`config.mk`:
```
export PLATFORM = asap7
export DESIGN_NAME = cla16_pipe
export DESIGN_NICKNAME = d
export VERILOG_FILES = /design/src/rtl/cla_pkg.sv /design/src/rtl/cla_carry4.sv /design/src/rtl/cla_gp4.sv /design/src/rtl/cla16_pipe.sv
export SDC_FILE = /design/constraint.sdc
export NUM_CORES = 1
export LEC_CHECK = 0
export ABC_CLOCK_PERIOD_IN_PS = 280
export BUFFER_PORTS_ARGS = -buffer_cell BUFx4_ASAP7_75t_R
export CORE_MARGIN = 2
export CORE_UTILIZATION = 58
export CORNER = TC
export DETAILED_ROUTE_END_ITERATION = 8
export PLACE_DENSITY_LB_ADDON = 0.1
export SLEW_MARGIN = 10
export SYNTH_ARGS = -nofsm -noshare
export SYNTH_HDL_FRONTEND = slang
export SYNTH_SLANG_ARGS = --single-unit
```
`constraint.sdc`:
```
# times in ps, capacitances in fF
create_clock -name clk -period 280 [get_ports clk]
set_input_delay 28 -clock clk [delete_from_list [all_inputs] [get_ports clk]]
set_output_delay 28 -clock clk [all_outputs]
set_load 0.5 [all_outputs]
```
`src/rtl/cla_pkg.sv`:
```
// Shared constants and the stage-1 record for the pipelined carry-lookahead adder.
package cla_pkg;
  localparam int CLA_W = 16;
  localparam int GRP_W = 4;
  localparam int N_GRP = CLA_W / GRP_W;

  typedef struct packed {
    logic [CLA_W-1:0] h;
    logic [CLA_W-1:0] g;
    logic [CLA_W-1:0] p;
    logic [N_GRP-1:0] G;
    logic [N_GRP-1:0] P;
    logic             cin;
    logic             sign;
    logic             a_msb;
    logic             b_msb;
  } s1_t;
endpackage

```
`src/rtl/cla_carry4.sv`:
```
// 4-bit lookahead cell: intra-group carries from a group carry-in, plus group G/P.
module cla_carry4 (
  input  logic [3:0] i_g,
  input  logic [3:0] i_p,
  input  logic       i_c_in,
  output logic [3:0] o_c,
  output logic       o_g_grp,
  output logic       o_p_grp
);
  assign o_c[0] = i_c_in;
  assign o_c[1] = i_g[0] | (i_p[0] & i_c_in);
  assign o_c[2] = i_g[1] | (i_p[1] & i_g[0]) | (i_p[1] & i_p[0] & i_c_in);
  assign o_c[3] = i_g[2] | (i_p[2] & i_g[1]) | (i_p[2] & i_p[1] & i_g[0])
                | (i_p[2] & i_p[1] & i_p[0] & i_c_in);

  assign o_g_grp = i_g[3] | (i_p[3] & i_g[2]) | (i_p[3] & i_p[2] & i_g[1])
                 | (i_p[3] & i_p[2] & i_p[1] & i_g[0]);
  assign o_p_grp = &i_p;
endmodule

```
`src/rtl/cla_gp4.sv`:
```
// Per-bit generate, propagate and half-sum terms for one 4-bit group.
module cla_gp4 (
  input  logic [3:0] i_a,
  input  logic [3:0] i_b,
  output logic [3:0] o_g,
  output logic [3:0] o_p,
  output logic [3:0] o_h
);
  assign o_g = i_a & i_b;
  assign o_p = i_a | i_b;
  assign o_h = i_a ^ i_b;
endmodule

```
`src/rtl/cla16_pipe.sv`:
```
// Two-stage pipelined 16-bit carry-lookahead adder with valid/ready on both sides.
// Stage 1 registers g/p/h and group G/P; stage 2 resolves carries into the output register.
module cla16_pipe
  import cla_pkg::*;
#(
  parameter int WIDTH = CLA_W
) (
  input  logic             clk,
  input  logic             rst,
  input  logic             in_valid,
  output logic             in_ready,
  input  logic [WIDTH-1:0] a,
  input  logic [WIDTH-1:0] b,
  input  logic             cin,
  input  logic             sign,
  output logic             out_valid,
  input  logic             out_ready,
  output logic [WIDTH-1:0] sum,
  output logic             cout,
  output logic             ofl
);
  logic [WIDTH-1:0] w_g, w_p, w_h;
  logic [N_GRP-1:0] w_grp_g, w_grp_p;
  logic [WIDTH-1:0] w_unused_c1;
  logic [N_GRP-1:0] w_unused_g2, w_unused_p2;
  logic [N_GRP:0]   w_grp_c;
  logic [WIDTH-1:0] w_c;
  logic [WIDTH-1:0] w_sum;
  logic             w_cout, w_ofl;
  logic             w_out_adv, w_accept;
  s1_t              w_s1_d;

  s1_t              r_s1;
  logic             r_s1_v;
  logic             r_out_valid;
  logic [WIDTH-1:0] r_sum;
  logic             r_cout, r_ofl;

  assign w_out_adv = !r_out_valid || out_ready;
  assign in_ready  = !r_s1_v || w_out_adv;
  assign w_accept  = in_valid && in_ready;

  for (genvar k = 0; k < N_GRP; k++) begin : g_grp
    cla_gp4 u_gp (
      .i_a (a[k*GRP_W +: GRP_W]),
      .i_b (b[k*GRP_W +: GRP_W]),
      .o_g (w_g[k*GRP_W +: GRP_W]),
      .o_p (w_p[k*GRP_W +: GRP_W]),
      .o_h (w_h[k*GRP_W +: GRP_W])
    );

    // Only G/P are wanted in stage 1; carries are resolved after the register.
    cla_carry4 u_s1 (
      .i_g     (w_g[k*GRP_W +: GRP_W]),
      .i_p     (w_p[k*GRP_W +: GRP_W]),
      .i_c_in  (1'b0),
      .o_c     (w_unused_c1[k*GRP_W +: GRP_W]),
      .o_g_grp (w_grp_g[k]),
      .o_p_grp (w_grp_p[k])
    );

    cla_carry4 u_s2 (
      .i_g     (r_s1.g[k*GRP_W +: GRP_W]),
      .i_p     (r_s1.p[k*GRP_W +: GRP_W]),
      .i_c_in  (w_grp_c[k]),
      .o_c     (w_c[k*GRP_W +: GRP_W]),
      .o_g_grp (w_unused_g2[k]),
      .o_p_grp (w_unused_p2[k])
    );
  end

  always_comb begin
    w_s1_d       = '0;
    w_s1_d.h     = w_h;
    w_s1_d.g     = w_g;
    w_s1_d.p     = w_p;
    w_s1_d.G     = w_grp_g;
    w_s1_d.P     = w_grp_p;
    w_s1_d.cin   = cin;
    w_s1_d.sign  = sign;
    w_s1_d.a_msb = a[WIDTH-1];
    w_s1_d.b_msb = b[WIDTH-1];
  end

  always_comb begin
    w_grp_c    = '0;
    w_grp_c[0] = r_s1.cin;
    for (int k = 0; k < N_GRP; k++) begin
      w_grp_c[k+1] = r_s1.G[k] | (r_s1.P[k] & w_grp_c[k]);
    end
  end

  assign w_sum  = r_s1.h ^ w_c;
  assign w_cout = w_grp_c[N_GRP];
  assign w_ofl  = r_s1.sign ? ((r_s1.a_msb == r_s1.b_msb) && (w_sum[WIDTH-1] != r_s1.a_msb))
                            : w_cout;

  always_ff @(posedge clk) begin
    if (rst) begin
      r_s1        <= '0;
      r_s1_v      <= 1'b0;
      r_out_valid <= 1'b0;
      r_sum       <= '0;
      r_cout      <= 1'b0;
      r_ofl       <= 1'b0;
    end else begin
      if (w_out_adv) begin
        r_out_valid <= r_s1_v;
        if (r_s1_v) begin
          r_sum  <= w_sum;
          r_cout <= w_cout;
          r_ofl  <= w_ofl;
        end
      end
      // s1 refills whenever its content leaves or it is empty; a bubble clears s1_v.
      if (in_ready) begin
        r_s1_v <= in_valid;
        if (w_accept) r_s1 <= w_s1_d;
      end
    end
  end

  assign out_valid = r_out_valid;
  assign sum       = r_sum;
  assign cout      = r_cout;
  assign ofl       = r_ofl;
endmodule

```
==> results of run 1 <==
[cells in the final DEF (no fill, tap or decap), types with 2 or more instances in the layout]
cell type and count:
DFFHQNx1 72, OA211x2 63, BUFx4 57, INVx1 47, NAND2x1 31, OA21x2 23
AO21x1 22, OR3x1 20, XOR2x2 20, BUFx2 16, NOR2x1 11, AND3x1 11
BUFx3 9, XNOR2x2 6, AND2x2 6, MAJx2 6, AOI21x1 5, OR2x2 4
AOI211x1 4, OA222x2 3, OR4x1 3, BUFx10 3, BUFx6f 3, AND5x1 2
AO22x1 2, NOR3x1 2
[worst register-to-register path, stage by stage, from the launching register on]
cell and delay (ps):
DFFHQNx1 64, OR3x1 47, NAND2x2 20, BUFx6f 36
OR3x1 60, OA211x2 26
[area by class of cell]
cell class                 instances  area (um2)
clock buffer                      14        1.46
sequential                        72        21.0
timing repair buffer              75        7.48
tap                               68        1.98
clock inverter                     1      0.0729
inverter                          47        2.06
fill                             469        24.9
multi-input combinational        251        27.8
[power groups by stage]
stage	registers, mW	clock network (mW)	logic (mW)
after global placement	0.358	0	0.149
after CTS	0.346	0.192	0.152
final	0.346	0.190	0.151
after detailed placement	0.358	0	0.150
after global routing	0.347	0.201	0.159
after floorplan	0.357	0	0.109
[layer usage]
| metal | vias up | share of wire |
|---|---|---|
| M1 | 1500 | - |
| M2 | 1922 | 0.41 |
| M3 | 203 | 0.45 |
| M4 | 38 | 0.10 |
| M5 | 0 | 0.041 |
| M6 | 0 | 0 |
| M7 | - | 0 |
[flip-flops by register name, summed over array words and instances (netlist names)]
name / count
cout: 1
ofl: 1
r_s1: 52
r_s1_v: 1
out_valid: 1
sum: 16
[through the flow]
stage               cells  setup slack (ps)  instance area, um2
floorplan             392              40.2                52.7
global placement      507              34.4                59.9
detailed placement    507              31.1                59.9
CTS                   527              17.9                61.7
global route          528              8.13                61.8
finish                528              15.2                61.8
[logic make-up (layout without fill, tap and decap cells)]
group | Yosys count | count (layout)
xor gates and xnor gates | 26 | 26
AOI/OAI and AO/OA | 126 | 126
and+or+nand+nor | 93 | 93
DFF | 72 | 72
buffers and inverters | 69 | 137
adders and majority gates | 6 | 6
[repair_timing]
item | in CTS | in global routing
setup endpoints to repair | 0 | 0
hold endpoints to repair | 6 | 1
hold buffers | 5 | 1
setup buffers | 0 | 0
[worst paths after layout]
| path | slack (ps) | endpoint | depth (start not counted) | from |
|---|---|---|---|---|
| worst max-delay path | 15 | r_s1[24] | 5 | out_valid |
| worst min-delay path | 6 | r_s1[1] | 2 | a[15] |
| worst max register to register | 15 | r_s1[24] | 5 | out_valid |
| worst min register to register | 58 | cout | 1 | cout |
==> reports/metrics.cfg, run 1 <==
[run_status]
outcome=complete, no violations

[yosys]
synthSimpleGateAreaFrac=0.162
synth_flop_cell=DFFHQNx1
synth_area_per_cell_um2=0.135
synth_nets=430
netlist_instances=392
ys_types=31
yosys-top-cells-area=DFFHQNx1 40%, OA211x2 14%, XOR2x2 6.1%, NAND2x1 5.1%, OA21x2 4.5%
synth-seq-cells=72
synth_commonest_cells=72 x DFFHQNx1, 63 x OA211x2, 47 x INVx1, 31 x NAND2x1, 23 x OA21x2
yosys.area.top_type=DFFHQNx1
synth_xor_area_frac=0.0791
synth_fa_ha_area_frac=0.0149
synth_area_um2=52.7
synth_top_area_frac=0.398
synth_most_common_cell=DFFHQNx1
ys_warn_count=1
synth_comb_area_leader=compound AO/OA/AOI/OAI gates
ys_seq_area_frac=0.398
synth_compound_area_frac=0.271
async_reset_ff_frac=0

[global_routing]
grt_max_degree=59
track_usage=0.0665
grt.overflow.total=0
grt_use_m4=0.0227
busiest_layer=M2
grt_pass1_vias=3428
grtUsagem2=0.152
grt_pass1_wl_mm=1.61
m3_usage=0.125

[route]
ant_nets=0
route.m3.wl_um=440
drc=0
dr_total_vias=3663
m2_length_um=395
detail_route.first_pass.iterations=4
m4_length_um=97
vias_per_cell=6.94
drt_iter0_drc=138
drt-total-wl_um=974
wl_per_cell_um=1.84

[setup_path]
cpMostUsedCell=OR3x1
critPathBufInv=1
start_kind=register
worstPathMaxFanout=58
crit_family=simple AND/OR/NAND/NOR gates
cp_slowest_cell=DFFHQNx1
max_stage_delay_ps=64
crit_required_ps=329
crit_type=register to register
crit_arrival_ps=314
endpoint_kind=register
path_cells=OR3x1 > NAND2x2 > BUFx6f > OR3x1 > OA211x2

[power_and_ir_drop]
pwr_density_cell_mw_per_mm2=11100
switching_share=0.261
power.total_mw=0.687
p_leak_nw=52.9
p_sw_mw=0.179
p_clk_frac=0.277
p_seq_frac=0.503
comb_power_share=0.220
vdd_drop_max_uv=3460
intPower_mw=0.508

[final_layout]
area_growth_pct=17.2
final_util=0.713
diodes=0
drive_above_1_share=0.485
nets=494

[sta]
max_freq_ghz=3.78
hold_viol=0
max_slew_margin=0.640
tns_ps=0
fin_crit_sh=0.946
tightest_slew_ps=115
hold_ws_ps=6.36
slew_viol_final=0
rsz0062_at_grt=false
min_period_ps=265
fin_skew_ps=5.69
setup_viol=0

[floorplan]
pin_count=58
initial_utilization=0.608
dieWidth_um=13.5
coreArea_um2=86.8
row_count=34
die_h_um=13.5
die-area_um2=183

[clocking]
cts_root_buf=BUFx2
clock_latency_ps=63
clock_sinks=72
cts_buffers=9
cts_htree_levels=3
cts.reportedPaths.clkPinSlew_ps=34
tritoncts=done
clockBufferDepth=2
cts_resized=0

[place]
numPortBuffers=57
gp_congestion=0.571
dp_hpwl_um=732

[hold_path]
hold_path.class=input port to register

[job]
drv_cap=0

Note: power is estimated with default switching activity, not from simulation.
==> run 2: changes to the inputs <==
--- a/config.mk
+++ b/config.mk
@@ -11,7 +11,7 @@
 export CORE_UTILIZATION = 58
 export CORNER = TC
 export DETAILED_ROUTE_END_ITERATION = 8
-export PLACE_DENSITY_LB_ADDON = 0.1
+export PLACE_DENSITY = 0.82
 export SLEW_MARGIN = 10
 export SYNTH_ARGS = -nofsm -noshare
 export SYNTH_HDL_FRONTEND = slang
==> run 2 against run 1 <==
Against the previous run: global-route usage shrank 0.19 points; routed wire length shrank 1.2%; cell area is 0.26% lower; setup slack worse by 8.9 ps; highest routed layer unchanged; hold slack lost 1.7 ps; non-clock buffer count rose by 2; register-to-register slack worse by 9 ps; largest cell class unchanged; via count is 0.55% higher; die area unchanged; clock skew fell by 0.26 ps; fmax down 3.3%; final cell count grew 0.57%.
==> reports/metrics.cfg, run 2 (synthesized netlist as in run 1, its figures left out) <==
[run_status]
outcome=complete, no violations

[power_and_ir_drop]
p_leak_nw=52.5  ; -0.80%
vdd_drop_max_uv=3280  ; -5.0%
pwr_density_cell_mw_per_mm2=10700  ; -3.3%

[final_layout]
layout_commonest_cell=DFFHQNx1
area_growth_pct=16.9
final_area_um2=61.7  ; -0.26%
largest_register_ff_count=52  ; unchanged
regMostFlops=r_s1
nets=496  ; +0.40%
layout_common_cells=72 x DFFHQNx1, 63 x OA211x2, 57 x BUFx4, 47 x INVx1, 31 x NAND2x1
diodes=0  ; unchanged
drive_above_1_share=0.488  ; +0.00334
instances_no_fill=531  ; +0.57%

[route]
drc=0  ; unchanged
drt_iter0_drc=136  ; -1.4%
m4_length_um=88  ; -9.3%
dr_total_vias=3683  ; +0.55%
drt-total-wl_um=962  ; -1.2%
route.m3.wl_um=454  ; +3.2%
ant_nets=0  ; unchanged
m2_length_um=376  ; -4.8%
detail_route.first_pass.iterations=4  ; unchanged
wl_per_cell_um=1.81  ; -1.8%
vias_per_cell=6.94  ; about the same

[global_routing]
grt.overflow.total=0  ; unchanged
grt_pass1_wl_mm=1.57  ; -2.8%
grt_max_degree=49  ; -17%
grt_pass1_vias=3378  ; -1.5%
track_usage=0.0647  ; -0.00186

[sta]
hold_viol=0  ; unchanged
tightest_slew_ps=95.1  ; -20.2 ps
max_freq_ghz=3.65  ; -3.3%
min_period_ps=274  ; +8.90 ps
fin_crit_sh=0.977  ; +0.0318
tns_ps=0  ; unchanged
slew_viol_final=0  ; unchanged
fin_skew_ps=5.43  ; -0.261 ps
setup_viol=0  ; unchanged
max_slew_margin=0.703  ; +0.0631
rsz0062_at_grt=false

[clocking]
cts_htree_levels=3  ; unchanged
cts_root_buf=BUFx2
cts_setup_buffers=0  ; unchanged
clock_latency_ps=62  ; about the same
clock_sinks=72  ; unchanged
clockBufferDepth=2  ; unchanged
cts_buffers=9  ; unchanged
cts.reportedPaths.clkPinSlew_ps=35  ; about the same
tritoncts=done

[floorplan]
coreArea_um2=86.8  ; unchanged
pin_count=58  ; unchanged
die-area_um2=183  ; unchanged
dieWidth_um=13.5  ; unchanged
row_count=34  ; unchanged
initial_utilization=0.608  ; unchanged
die_h_um=13.5  ; unchanged

[place]
placedCellCount=508  ; +0.20%
gp_congestion=0.573  ; +0.30%
dpl_cell_area_um2=59.8  ; about the same
numPortBuffers=57  ; unchanged
dp_hpwl_um=741  ; +1.3%

[setup_path]
crit_arrival_ps=325  ; +11 ps
endpoint_kind=register
worstPathMaxFanout=23  ; -60%
crit_required_ps=331  ; +2 ps
reg2regPathDepth=5  ; unchanged
crit_type=register to register
start_kind=register

[hold_path]
hold_path.class=input port to register
whs_path_depth=3  ; +1

[job]
drv_cap=0  ; unchanged

[run 2: cell types whose count changed in the layout (fill, tap and decap cells not counted), sizes merged]
cell / previous run / this run
INV: 48 / 51
[run 2: worst paths after layout]
| check | from | endpoint | slack (ps) |
|---|---|---|---|
| worst min register to register | cout | cout | 58 |
| worst max register to register | out_valid | r_s1[42] | 6 |
| worst min-delay path | out_ready | out_valid | 5 |
| worst max-delay path | out_valid | r_s1[42] | 6 |
[run 2: per-stage QoR]
step | hold slack, ps | power, mW | utilization | setup slack, ps
floorplan | 33.1 | 0.466 | - | 40.2
global placement | 57.7 | 0.507 | 0.690 | 18.0
detailed placement | 58.1 | 0.509 | 0.690 | 14.3
CTS | 0.814 | 0.665 | 0.709 | 12.2
global route | 1.49 | 0.682 | 0.711 | 0.610
finish | 4.65 | 0.662 | 0.711 | 6.31
[run 2: critical path, stage by stage, from the launching register on]
cell	delay [ps]
DFFHQNx1	66
OR3x1	39
AND2x2	62
BUFx3	39
AND3x1	26
OA21x2	21
[run 2: area by class of cell]
cell class | instances | area (um2)
clock buffer | 12 | 1.01
clock inverter | 4 | 0.321
fill | 467 | 25.1
inverter | 47 | 2.06
multi-input combinational | 251 | 27.8
sequential | 72 | 21.0
tap | 68 | 1.98
timing repair buffer | 77 | 7.52
[run 2: report_power, final]
part | total [mW] | switching [mW] | leakage, nW | internal [mW]
logic | 0.152 | 0.0609 | 34.8 | 0.0910
registers | 0.345 | 0.0165 | 16.3 | 0.328
clock network | 0.166 | 0.107 | 1.38 | 0.0581
[run 2: repair_timing]
action	CTS	global route
endpoints found under the hold margin	6	2
hold buffers	5	2
setup endpoints to repair	0	0
resized for setup	0	0
[run 2: layer usage]
| metal | vias up | global-route usage | share of wire |
|---|---|---|---|
| M6 | 0 | 0 | 0 |
| M4 | 34 | 0.0210 | 0.091 |
| M5 | 0 | 0.0273 | 0.045 |
| M1 | 1505 | - | - |
| M2 | 1946 | 0.145 | 0.39 |
| M3 | 198 | 0.123 | 0.47 |
| M7 | - | 0 | 0 |
